`src/rtl/stbuf_fwd.sv`:
```
// In-order store buffer with commit/flush, valid-ready retire and byte-granular store-to-load forwarding.
// Latency: allocate visible to loads next cycle, commit to o_ret_vld next cycle; lookup is combinational.
// Backpressure: i_fin_vld ignored while o_full; retire entry held stable until i_ret_rdy. Macro: STBUF_FWD_EN.
module stbuf_fwd #(
   parameter int DEPTH  = 8,
   parameter int ADDR_W = 32,
   parameter int DATA_W = 32,
   localparam int BE_W  = DATA_W / 8,
   localparam int PTR_W = $clog2(DEPTH) + 1
) (
   input  logic              clk,
   input  logic              rst,
   input  logic              i_fin_vld,
   input  logic [ADDR_W-1:0] i_fin_addr,
   input  logic [DATA_W-1:0] i_fin_data,
   input  logic [BE_W-1:0]   i_fin_be,
   output logic              o_full,
   output logic              o_empty,
   output logic [PTR_W-1:0]  o_count,
   input  logic              i_com_vld,
   input  logic              i_flush,
   output logic              o_ret_vld,
   input  logic              i_ret_rdy,
   output logic [ADDR_W-1:0] o_ret_addr,
   output logic [DATA_W-1:0] o_ret_data,
   output logic [BE_W-1:0]   o_ret_be,
   input  logic [ADDR_W-1:0] i_ld_addr,
   input  logic [BE_W-1:0]   i_ld_be,
   output logic              o_ld_hit,
   output logic              o_ld_partial,
   output logic [DATA_W-1:0] o_ld_data,
   output logic [BE_W-1:0]   o_ld_fwd_be
);
   localparam int IDX_W = PTR_W - 1;
   localparam int OFF_W = $clog2(BE_W);

   typedef struct packed {
      logic [ADDR_W-1:0] addr;
      logic [DATA_W-1:0] data;
      logic [BE_W-1:0]   be;
   } ent_t;

   ent_t             mem [DEPTH];
   logic [DEPTH-1:0] vld, cmt, disc;
   logic [PTR_W-1:0] fin_ptr, com_ptr, ret_ptr, com_nxt, disc_n;
   logic [IDX_W-1:0] fin_idx, com_idx, ret_idx;
   logic             do_alloc, do_com, do_ret;

   function automatic logic word_match(input logic [ADDR_W-1:0] a, input logic [ADDR_W-1:0] b);
      return (a >> OFF_W) == (b >> OFF_W);
   endfunction

   assign fin_idx  = fin_ptr[IDX_W-1:0];
   assign com_idx  = com_ptr[IDX_W-1:0];
   assign ret_idx  = ret_ptr[IDX_W-1:0];
   assign o_empty  = (fin_ptr == ret_ptr);
   assign o_full   = (fin_idx == ret_idx) && (fin_ptr[IDX_W] != ret_ptr[IDX_W]);
   assign o_count  = fin_ptr - ret_ptr;
   assign do_alloc = i_fin_vld && !o_full && !i_flush;
   assign do_com   = i_com_vld && (com_ptr != fin_ptr);
   assign com_nxt  = com_ptr + PTR_W'(do_com);
   assign disc_n   = fin_ptr - com_nxt;
   assign o_ret_vld  = vld[ret_idx] && cmt[ret_idx];
   assign do_ret     = o_ret_vld && i_ret_rdy;
   assign o_ret_addr = mem[ret_idx].addr;
   assign o_ret_data = mem[ret_idx].data;
   assign o_ret_be   = mem[ret_idx].be;

   // Slots between the post-commit pointer and fin are the ones a flush throws away.
   always_comb begin
      disc = '0;
      for (int i = 0; i < DEPTH; i++) begin
         disc[i] = {1'b0, IDX_W'(i) - com_nxt[IDX_W-1:0]} < disc_n;
      end
   end

   always_ff @(posedge clk) begin
      if (rst) begin
         fin_ptr <= '0;
         com_ptr <= '0;
         ret_ptr <= '0;
         vld     <= '0;
         cmt     <= '0;
      end else begin
         if (do_ret) begin
            vld[ret_idx] <= 1'b0;
            cmt[ret_idx] <= 1'b0;
            ret_ptr      <= ret_ptr + PTR_W'(1);
         end
         if (do_com) cmt[com_idx] <= 1'b1;
         com_ptr <= com_nxt;
         if (i_flush) begin
            fin_ptr <= com_nxt;
            for (int i = 0; i < DEPTH; i++) begin
               if (disc[i]) vld[i] <= 1'b0;
            end
         end else if (do_alloc) begin
            vld[fin_idx] <= 1'b1;
            fin_ptr      <= fin_ptr + PTR_W'(1);
         end
      end
   end

   always_ff @(posedge clk) begin
      if (do_alloc) mem[fin_idx] <= '{addr: i_fin_addr, data: i_fin_data, be: i_fin_be};
   end

`ifdef STBUF_FWD_EN
   logic [BE_W-1:0]   cov, fwd_be;
   logic [DATA_W-1:0] fdat;
   logic [IDX_W-1:0]  idx;

   // Walk oldest to youngest so younger stores overwrite older lanes; starting at ret handles wrap.
   always_comb begin
      cov  = '0;
      fdat = '0;
      idx  = '0;
      for (int k = 0; k < DEPTH; k++) begin
         idx = ret_idx + IDX_W'(k);
         if (vld[idx] && word_match(mem[idx].addr, i_ld_addr)) begin
            for (int l = 0; l < BE_W; l++) begin
               if (mem[idx].be[l]) begin
                  cov[l]          = 1'b1;
                  fdat[8*l +: 8]  = mem[idx].data[8*l +: 8];
               end
            end
         end
      end
   end

   assign fwd_be = cov & i_ld_be;

   always_comb begin
      o_ld_data = '0;
      for (int l = 0; l < BE_W; l++) begin
         if (fwd_be[l]) o_ld_data[8*l +: 8] = fdat[8*l +: 8];
      end
   end

   assign o_ld_fwd_be  = fwd_be;
   assign o_ld_hit     = (|i_ld_be) && (fwd_be == i_ld_be);
   assign o_ld_partial = (|fwd_be) && !o_ld_hit;
`else
   logic conflict;

   always_comb begin
      conflict = 1'b0;
      for (int i = 0; i < DEPTH; i++) begin
         if (vld[i] && word_match(mem[i].addr, i_ld_addr) && |(mem[i].be & i_ld_be)) conflict = 1'b1;
      end
   end

   assign o_ld_hit     = 1'b0;
   assign o_ld_data    = '0;
   assign o_ld_fwd_be  = '0;
   assign o_ld_partial = conflict;
`endif
endmodule

```
`config.mk`:
```
export PLATFORM = asap7
export DESIGN_NAME = stbuf_fwd
export DESIGN_NICKNAME = d
export VERILOG_FILES = /design/src/rtl/stbuf_fwd.sv
export SDC_FILE = /design/constraint.sdc
export NUM_CORES = 1
export LEC_CHECK = 0
export ABC_AREA = 0
export BUFFER_PORTS_ARGS = -buffer_cell BUFx4_ASAP7_75t_R
export CAP_MARGIN = 10
export CORE_ASPECT_RATIO = 0.7
export CORE_UTILIZATION = 33
export CORNER = TC
export CTS_BUF_LIST = BUFx16f_ASAP7_75t_R
export DETAILED_ROUTE_END_ITERATION = 16
export GPL_ROUTABILITY_DRIVEN = 0
export GPL_TIMING_DRIVEN = 0
export PLACE_DENSITY = 0.62
export SLEW_MARGIN = 20
export SYNTH_ARGS = -nofsm -noshare
export SYNTH_HDL_FRONTEND = slang
export SYNTH_SLANG_ARGS = --single-unit
export TNS_END_PERCENT = 5
```
`constraint.sdc`:
```
# times in ps, capacitances in fF
create_clock -name clk -period 1300 [get_ports clk]
set_input_delay 130 -clock clk [delete_from_list [all_inputs] [get_ports clk]]
set_output_delay 130 -clock clk [all_outputs]
set_load 1 [all_outputs]
```
==> results.sh, run 1 <==
export IMPL_status="completed"
export IMPL_die_h_um=32.8
export IMPL_synth_simple_area_share_pct=21.9
export IMPL_p_leak_nw=464
export IMPL_grt_setup_unrepaired="no"
export IMPL_path_depth=8
export IMPL_slowest_delay_ps=64
export IMPL_dr_pass1_iters=4
export IMPL_finalCriticalPeriod_ps=589
export IMPL_nets=3930
export IMPL_r2r_slack_ps=761
export IMPL_r2r_end="vld[1]"
export IMPL_cp_slowest_cell="DFFHQNx1"
export IMPL_required_ps=1170
export IMPL_synth_seq_cells=575
export IMPL_dp_cells=4067
export IMPL_ys_async_sr_fraction_pct=0
export IMPL_ant_nets=0
export IMPL_detail_route_iter0_violations=800
export IMPL_hpwl_um=11600
export IMPL_grt_pass1_wl_um=20600
export IMPL_min_path_type="reg2reg"
export IMPL_clock_path_buffers=3
export IMPL_cts_resized=0
export IMPL_hold_viol=0
export IMPL_rr_worst_depth=12
export IMPL_fillers=6455
export IMPL_cts_hold_buf=0
export IMPL_post_place_ws_ps=725
export IMPL_ys_types=49
export IMPL_initial_core_util_pct=33.3
export IMPL_overflow=0
export IMPL_io_pins=223
export IMPL_wire_per_inst_um=3.69
export IMPL_stdcell_count=4123
export IMPL_setup_tns_final_ps=0
export IMPL_finClkSkew_ps=7.66
export IMPL_ys_seq_area_share_pct=37.6
export IMPL_ys_warn_count=1
export IMPL_syn_avg_cell_area_um2=0.125
export IMPL_htree_num_levels=1
export IMPL_holdCritStartpoint="mem[1][18]"
export IMPL_drv_cap=0
export IMPL_n_antenna_cell=0
export IMPL_yosys_area_share_adder_pct=0.330
export IMPL_m4_length_um=2430
export IMPL_cts_root_buf="BUFx16f"
export IMPL_crit_top_cell="BUFx2"
export IMPL_path_class="reg2out"
export IMPL_synth_comb_area_leader="compound AO/OA/AOI/OAI gates"
export IMPL_slew_violations=0
export IMPL_min_period_over_period_pct=45.3
export IMPL_dieArea_mm2=0.00151
export IMPL_clk_pin_slew_ps=17
export IMPL_fmax_mhz=1700
export IMPL_end_kind="output port"
export IMPL_wl_m2_um=6000
export IMPL_crit_path_start_kind="register"
export IMPL_path_buf_inv=5
export IMPL_crit_chain="BUFx2 -> INVx1 -> BUFx2 -> BUFx2 -> OA211x2 -> AO21x1 -> OA21x2 -> BUFx4"
export IMPL_endpoint="o_ret_addr[21]"
export IMPL_stdcell_area_um2=486
export IMPL_tightest_slew_ps=119
export IMPL_synth_flop_cell="DFFHQNx1"
export IMPL_core_area_mm2=0.00134
export IMPL_cts_sinks=575
export IMPL_finalSetupViolations=0
export IMPL_fin_hold_ws_ps=63.7
export IMPL_numCtsBuffers=30
export IMPL_power_mw=1.81
export IMPL_dpl_cell_area_um2=473
export IMPL_num_vias=35843
export IMPL_grt_max_degree=26
export IMPL_totalWireLength_um=15200
export IMPL_synth_compound_area_share_pct=26.8
export IMPL_cts_setup_buffers=0
export IMPL_syn_inst=3580
export IMPL_grt_usage_pct=11.6
export IMPL_max_slew_margin_pct=62.9
export IMPL_clk_latency_ps=88
export IMPL_worst_slack_ps=711
export IMPL_drcViolationCount=0
export IMPL_fin_util_pct=36.3
export IMPL_area_growth_synth_to_final_pct=8.86
export IMPL_die_w_um=46.0
export IMPL_layout_drive_gt1_share_pct=31.6
export IMPL_grt_pass1_vias=29062
export IMPL_p_per_area_mw_per_mm2=3720
export IMPL_viasPerCell=8.69
export IMPL_portBuffers=168
export IMPL_wl_m3_um=6240
export IMPL_synth_xor_area_share_pct=4.82
export IMPL_rows=113
export IMPL_synth_area_um2=446
export IMPL_crit_arrival_ps=459
export IMPL_path_max_fanout=10
export IMPL_reg2reg_from="fin_ptr[2]"
export IMPL_cts_tree="built"
export IMPL_cp_top_family="buffers and inverters"
export IMPL_ir_drop_mv=1.79
-- synthesized netlist by cell type (6+ instances only) --
| cell | number | area [µm²] |
|---|---|---|
| AO21x1 | 626 | 54.8 |
| DFFHQNx1 | 575 | 168 |
| NOR2x1 | 431 | 37.7 |
| INVx1 | 285 | 12.5 |
| BUFx2 | 284 | 20.7 |
| NAND2x1 | 229 | 20.0 |
| OA211x2 | 228 | 26.6 |
| AND2x2 | 110 | 9.62 |
| AND3x1 | 83 | 7.26 |
| OA21x2 | 81 | 8.27 |
| OR3x1 | 76 | 6.65 |
| XOR2x2 | 76 | 12.2 |
| OR2x2 | 64 | 5.60 |
| OAI21x1 | 63 | 7.35 |
| XNOR2x2 | 57 | 9.14 |
| AO22x1 | 38 | 4.99 |
| AND4x1 | 36 | 3.67 |
| OR4x1 | 31 | 3.16 |
| BUFx3 | 21 | 1.84 |
| AO21x2 | 20 | 2.04 |
| AO221x1 | 19 | 2.77 |
| OAI22x1 | 19 | 2.77 |
| AOI22x1 | 18 | 2.62 |
| OA22x2 | 15 | 2.19 |
| OR5x1 | 15 | 1.75 |
| AND5x1 | 9 | 1.05 |
| AO32x1 | 8 | 0.933 |
| BUFx12f | 7 | 1.84 |
| BUFx6f | 7 | 1.02 |
| OA222x2 | 6 | 1.05 |
-- final cells by class --
cell class | instances | area, µm² | share of cell area, %
Multi-Input combinational cell | 2395 | 240 | 49.5
Buffer | 321 | 25.6 | 5.28
Inverter | 288 | 12.7 | 2.60
Sequential cell | 575 | 168 | 34.5
Clock inverter | 26 | 2.95 | 0.606
Clock buffer | 30 | 9.62 | 1.98
Tap cell | 283 | 8.25 | 1.70
Timing Repair Buffer | 168 | 17.1 | 3.53
Tie cell | 37 | 1.62 | 0.333
-- state kept, by name, indices dropped and copies added (netlist names), named ones only --
signal,cells
mem,544
fin_ptr,4
cmt,8
ret_ptr,4
vld,8
com_ptr,4
-- logic make-up after synthesis --
group | Yosys count
AO/OA/AOI/OAI | 1158
AND/OR/NAND/NOR | 1094
buffers and inverters | 609
flip-flops | 575
XOR/XNOR | 134
adder cells (fa/ha/maj) | 9
other | 1
-- worst min path at each step --
stage                  to  slack [ps]  cells after the start
6_report       mem[1][18]          64                      2
5_1_grt            cmt[5]          62                      2
4_1_cts            cmt[5]          56                      2
3_5_place_dp   mem[1][18]          64                      2
3_3_place_gp   mem[1][18]          64                      2
2_1_floorplan  mem[1][18]          62                      2
-- power by group --
part | internal [mW] | switching (mW)
combinational | 0.346 | 0.244
sequential | 0.733 | 0.116
clock | 0.168 | 0.199
-- metal layers --
| metal | up-vias | global-route usage (%) | part of all wire (%) |
|---|---|---|---|
| M2 | 19834 | 29.3 | 39 |
| M5 | 30 | 2.36 | 3.4 |
| M7 | - | 0 | 0 |
| M6 | 0 | 0.0982 | 0.22 |
| M1 | 12523 | - | - |
| M4 | 357 | 5.76 | 16 |
| M3 | 3099 | 19.9 | 41 |
-- placed cells by master (no fill, tap or decap), drive strengths merged, types with 5 or more instances in the layout --
cell type  instances
OAI22             19
AOI22             18
AO22              38
AND3              85
OAI21             63
AND4              36
AOI221             5
OR4               32
BUF              519
OR5               16
DFFHQN           575
NOR2             432
AO21             646
NAND2            230
OA22              15
OA222              6
XOR2              76
OR3               76
TIELO             37
AO32               8
OR2               64
INV              310
MAJ                5
AND2             110
AOI21              5
OA21              81
OA211            228
AND5               9
AO221             19
XNOR2             58
-- worst register-to-register path, delay by kind of cell (launching register included) --
| family | cells | stage delay (ps) |
|---|---|---|
| buf+inv | 2 | 67 |
| xor+xnor | 2 | 66 |
| flops | 1 | 62 |
| compound gates | 2 | 50 |
| fa+ha+maj | 2 | 131 |
| simple gates | 4 | 144 |
Power figures use the tool's default switching activity.
==> run 2: changes to the inputs <==
==> constraint.sdc (replaced) <==
# times in ps, capacitances in fF
create_clock -name clk -period 570 [get_ports clk]
set_input_delay 57 -clock clk [delete_from_list [all_inputs] [get_ports clk]]
set_output_delay 57 -clock clk [all_outputs]
set_load 1 [all_outputs]
==> run 2 against run 1 <==
Effect of this change:
- total power rose by 130%
- first-iteration DRC count fell by 4.3%
- register-to-register slack got worse by 730 ps
- global-route usage barely moved
- non-clock buffer count rose by 68
- clock skew rose by 0.39 ps
- clock power rose by 130%
- sequential cell count did not move
- cell count rose by 1.6%
- die area did not move
- design area rose by 1.0%
- via count barely moved
- largest power group unchanged
==> results.sh, run 2 (synthesis gave the netlist of run 1 again) <==
export IMPL_die_h_um=32.8
export IMPL_numCtsBuffers=30
export IMPL_post_place_ws_ps=43.7
export IMPL_hold_path_end="mem[4][5]"
export IMPL_status="completed"
export IMPL_max_slew_margin_pct=63.8
export IMPL_worst_slack_ps=32.2
export IMPL_setup_tns_final_ps=0
export IMPL_crit_top_cell="AND2x2"
export IMPL_hold_viol=0
export IMPL_path_buf_inv=2
export IMPL_n_antenna_cell=0
export IMPL_r2r_slack_ps=32
export IMPL_totalWireLength_um=15200
export IMPL_min_path_type="in2reg"
export IMPL_hold_depth=2
export IMPL_rr_worst_depth=12
export IMPL_viasPerCell=8.54
export IMPL_p_leak_nw=468
export IMPL_cts_resized=0
export IMPL_finalCriticalPeriod_ps=538
export IMPL_finalSetupViolations=0
export IMPL_final_common_cell="AO21x1"
export IMPL_cp_top_family="simple AND/OR/NAND/NOR gates"
export IMPL_path_class="reg2reg"
export IMPL_grt_setup_unrepaired="no"
export IMPL_nets=3998
export IMPL_portBuffers=168
export IMPL_drcViolationCount=0
export IMPL_top_register="mem"
export IMPL_fmax_mhz=1860
export IMPL_drv_cap=0
export IMPL_grt_pass1_wl_um=20700
export IMPL_dr_pass1_iters=5
export IMPL_stdcell_area_um2=491
export IMPL_ir_drop_mv=4.07
export IMPL_layout_drive_gt1_share_pct=32.8
export IMPL_cts_sinks=575
export IMPL_crit_chain="BUFx3 -> XOR2x2 -> OR4x1 -> BUFx2 -> AND2x2 -> XNOR2x2 -> AND2x2 -> MAJx2 -> FAx1 -> OR3x1 -> AO221x1 -> AOI221x1"
export IMPL_clk_pin_slew_ps=21
export IMPL_htree_num_levels=1
export IMPL_required_ps=638
export IMPL_slew_violations=0
export IMPL_path_depth=12
export IMPL_cp_slowest_cell="FAx1"
export IMPL_min_period_over_period_pct=94.3
export IMPL_cts_root_buf="BUFx16f"
export IMPL_detail_route_iter0_violations=766
export IMPL_holdCritStartpoint="i_fin_data[1]"
export IMPL_grt_max_degree=26
export IMPL_path_max_fanout=10
export IMPL_io_pins=223
export IMPL_slowest_delay_ps=97
export IMPL_initial_core_util_pct=33.3
export IMPL_core_area_mm2=0.00134
export IMPL_reg_top3="mem x544, cmt x8, vld x8"
export IMPL_num_vias=35809
export IMPL_hpwl_um=11600
export IMPL_ant_nets=0
export IMPL_dpl_cell_area_um2=473
export IMPL_cts_tree="built"
export IMPL_crit_path_start_kind="register"
export IMPL_grt_pass1_vias=29415
export IMPL_area_growth_synth_to_final_pct=9.97
export IMPL_wire_per_inst_um=3.63
export IMPL_clk_latency_ps=87
export IMPL_overflow=0
export IMPL_largest_reg_flops=544
export IMPL_reg2reg_from="fin_ptr[2]"
export IMPL_p_per_area_mw_per_mm2=8410
export IMPL_finClkSkew_ps=8.05
export IMPL_mostFrequentLayoutCells="626 x AO21x1, 575 x DFFHQNx1, 431 x NOR2x1"
export IMPL_tightest_slew_ps=116
export IMPL_crit_arrival_ps=606
export IMPL_dieArea_mm2=0.00151
export IMPL_end_kind="register"
export IMPL_r2r_end="vld[1]"
export IMPL_die_w_um=46.0
export IMPL_clock_path_buffers=3
export IMPL_grt_usage_pct=11.6
export IMPL_rows=113
run 2: timing repair:
item / 4_1_cts / 5_1_grt
setup buffers: 0 / 0
hold endpoints to repair: 347 / 0
hold buffers: 68 / 0
endpoints found under the setup margin: 0 / 0
run 2: worst reg2reg max path, stage delays in order, from the launching register on:
cell and delay, ps:
DFFHQNx1 62, BUFx3 37, XOR2x2 33, OR4x1 37, BUFx2 31, AND2x2 33
XNOR2x2 33, AND2x2 22, MAJx2 31, FAx1 97, OR3x1 53, AO221x1 33
AOI221x1 17
run 2: stage by stage:
step | total power, mW | utilization (%) | hold slack (ps) | instances
3_3_place_gp | 3.30 | 35.3 | 64.0 | 4067
3_5_place_dp | 3.30 | 35.3 | 64.1 | 4067
2_1_floorplan | 2.96 | - | 61.5 | 3616
6_report | 4.13 | 36.6 | 5.68 | 4191
4_1_cts | 4.11 | 36.6 | 0.404 | 4191
5_1_grt | 4.22 | 36.6 | 3.44 | 4191
run 2: worst max-delay path by stage:
| stage | from | endpoint |
|---|---|---|
| floorplan | fin_ptr[2] | vld[1] |
| global placement | fin_ptr[1] | vld[1] |
| detailed placement | fin_ptr[1] | vld[1] |
| CTS | fin_ptr[1] | vld[1] |
| global route | fin_ptr[2] | vld[1] |
| finish | fin_ptr[2] | vld[1] |
run 2: power breakdown:
part	internal (mW)	switching, mW
logic	0.796	0.558
registers	1.67	0.264
clock network	0.383	0.453
total	2.85	1.27
run 2: routing by layer:
metal  vias to the layer above  part of all wire (%)  track usage [%]  routed length, µm
M5                          18                   2.9             2.00                439
M6                           0                  0.20           0.0982                 30
M2                       19784                    40             29.5               6080
M1                       12658                     -                -                  -
M4                         335                    16             5.67               2370
M3                        3014                    41             20.2               6300
M7                           -                     0                0                  0
run 2: area by class of cell:
class                   count  area [µm²]
repair buffers            236        22.1
flip-flops and latches    575         168
clock buffers              30        9.62
plain buffers             321        25.6
tie cells                  37        1.62
multi-input cells        2395         240
well taps                 283        8.25
fillers                  6502         849
inverters                 288        12.7
clock inverters            26        2.95
==> run 3: changes to the inputs <==
--- a/config.mk
+++ b/config.mk
@@ -16,6 +16,7 @@
 export GPL_ROUTABILITY_DRIVEN = 0
 export GPL_TIMING_DRIVEN = 0
 export PLACE_DENSITY = 0.62
+export RECOVER_POWER = 100
 export SLEW_MARGIN = 20
 export SYNTH_ARGS = -nofsm -noshare
 export SYNTH_HDL_FRONTEND = slang
==> run 3 against run 2 <==
Effect of this change:
- combinational power hardly changed
- global-route usage stayed put
- sequential share of layout area is 0.096 points higher
- design area is 0.28% lower
- critical path type unchanged
- critical endpoint unchanged
==> results.sh, run 3 (synthesis gave the netlist of run 1 again) <==
export IMPL_fillers=6514
export IMPL_fin_util_pct=36.5
export IMPL_mostFrequentLayoutCells="626 x AO21x1, 575 x DFFHQNx1, 432 x NOR2x1"
export IMPL_crit_path_start_kind="register"
export IMPL_hold_viol=0
export IMPL_max_slew_margin_pct=62.5
export IMPL_htree_num_levels=1
export IMPL_clock_path_buffers=3
export IMPL_tightest_slew_ps=120
export IMPL_dp_cells=4067
export IMPL_clk_pin_slew_ps=19
export IMPL_status="completed"
export IMPL_grt_pass1_vias=29415
export IMPL_die_w_um=46.0
export IMPL_drv_cap=0
export IMPL_grt_setup_unrepaired="no"
export IMPL_top_register="mem"
export IMPL_end_kind="register"
export IMPL_io_pins=223
export IMPL_crit_arrival_ps=608
export IMPL_grt_util_m4_pct=5.67
export IMPL_cts_root_buf="BUFx16f"
export IMPL_n_antenna_cell=0
export IMPL_totalWireLength_um=15300
export IMPL_cts_resized=0
export IMPL_cts_tree="built"
export IMPL_largest_reg_flops=544
export IMPL_numCtsBuffers=30
export IMPL_nets=3998
export IMPL_grt_usage_pct=11.6
export IMPL_final_common_cell="AO21x1"
export IMPL_num_vias=36129
export IMPL_initial_core_util_pct=33.3
export IMPL_dr_pass1_iters=5
export IMPL_finClkSkew_ps=7.61
export IMPL_min_path_type="in2reg"
export IMPL_grt_max_degree=26
export IMPL_detail_route_iter0_violations=839
export IMPL_regArea_um2=168
export IMPL_core_area_mm2=0.00134
export IMPL_dieArea_mm2=0.00151
export IMPL_viasPerCell=8.62
export IMPL_cts_sinks=575
export IMPL_multiInputGateArea_um2=240
export IMPL_drcViolationCount=0
export IMPL_finalCriticalPeriod_ps=539
export IMPL_slew_violations=0
export IMPL_path_class="reg2reg"
export IMPL_rows=113
export IMPL_layout_drive_gt1_share_pct=32.7
export IMPL_p_leak_nw=464
export IMPL_path_max_fanout=10
export IMPL_clk_latency_ps=87
export IMPL_area_growth_synth_to_final_pct=9.66
export IMPL_portBuffers=168
export IMPL_fin_hold_ws_ps=6.57
export IMPL_finalSetupViolations=0
export IMPL_fmax_mhz=1850
export IMPL_overflow=0
export IMPL_setup_tns_final_ps=0
export IMPL_required_ps=639
export IMPL_stdcell_count=4191
export IMPL_use_m2_pct=29.5
export IMPL_min_period_over_period_pct=94.6
export IMPL_cts_setup_buffers=0
export IMPL_grt_busiest_layer="M2"
export IMPL_die_h_um=32.8
export IMPL_ant_nets=0
export IMPL_reg_top3="mem x544, cmt x8, vld x8"
export IMPL_hpwl_um=11600
export IMPL_m3_usage_pct=20.2
export IMPL_p_per_area_mw_per_mm2=8430
export IMPL_wire_per_inst_um=3.64
export IMPL_ir_drop_mv=4.08
export IMPL_grt_pass1_wl_um=20700
## run 3: power by group
| group | total [mW] | internal (mW) | switching, mW |
|---|---|---|---|
| combinational | 1.35 | 0.795 | 0.559 |
| sequential | 1.94 | 1.67 | 0.264 |
| clock | 0.837 | 0.383 | 0.454 |
| total | 4.13 | 2.85 | 1.28 |
## run 3: layer usage
metal  up-vias  wire length (µm)  share of wire (%)
M6           0                26               0.17
M7           -                 0                  0
M4         328              2390                 16
M5          20               440                2.9
M3        3090              6320                 41
M2       20032              6090                 40
M1       12659                 -                  -
## run 3: worst max-delay path, stage by stage, from the launching register on
cell	delay, ps
DFFHQNx1	62
BUFx3	36
XOR2x2	32
OR4x1	37
BUFx2	31
AND2x2	32
XNOR2x2	33
AND2x2	22
MAJx2	31
FAx1	99
OR3x1	53
AO221x1	33
AOI221x1	16
## run 3: final timing paths
| check | from | end | slack, ps | depth (start not counted) |
|---|---|---|---|---|
| worst max-delay path | fin_ptr[2] | vld[1] | 31 | 12 |
| worst min register to register | mem[1][18] | mem[1][18] | 64 | 2 |
| worst max register to register | fin_ptr[2] | vld[1] | 31 | 12 |
| worst min-delay path | i_fin_data[1] | mem[4][5] | 7 | 2 |
## run 3: cell type report
cell class | instances | area share (%)
repair buffers | 236 | 4.52
tie cells | 37 | 0.331
inverters | 288 | 2.58
multi-input cells | 2395 | 49.1
clock buffers | 30 | 1.97
clock inverters | 26 | 0.602
well taps | 283 | 1.69
flip-flops and latches | 575 | 34.3
plain buffers | 321 | 4.99
## run 3: what timing repair did
item / 4_1_cts / 5_1_grt
endpoints found under the setup margin: 0 / 0
hold endpoints to repair: 347 / 0
hold buffers: 68 / 0
## run 3: stage by stage
stage	power, mW	instance area (µm²)	setup WS [ps]
2_1_floorplan	2.96	448	95.1
3_3_place_gp	3.30	473	43.2
3_5_place_dp	3.30	473	43.7
4_1_cts	4.11	491	37.3
5_1_grt	4.22	489	16.8
6_report	4.13	489	30.6
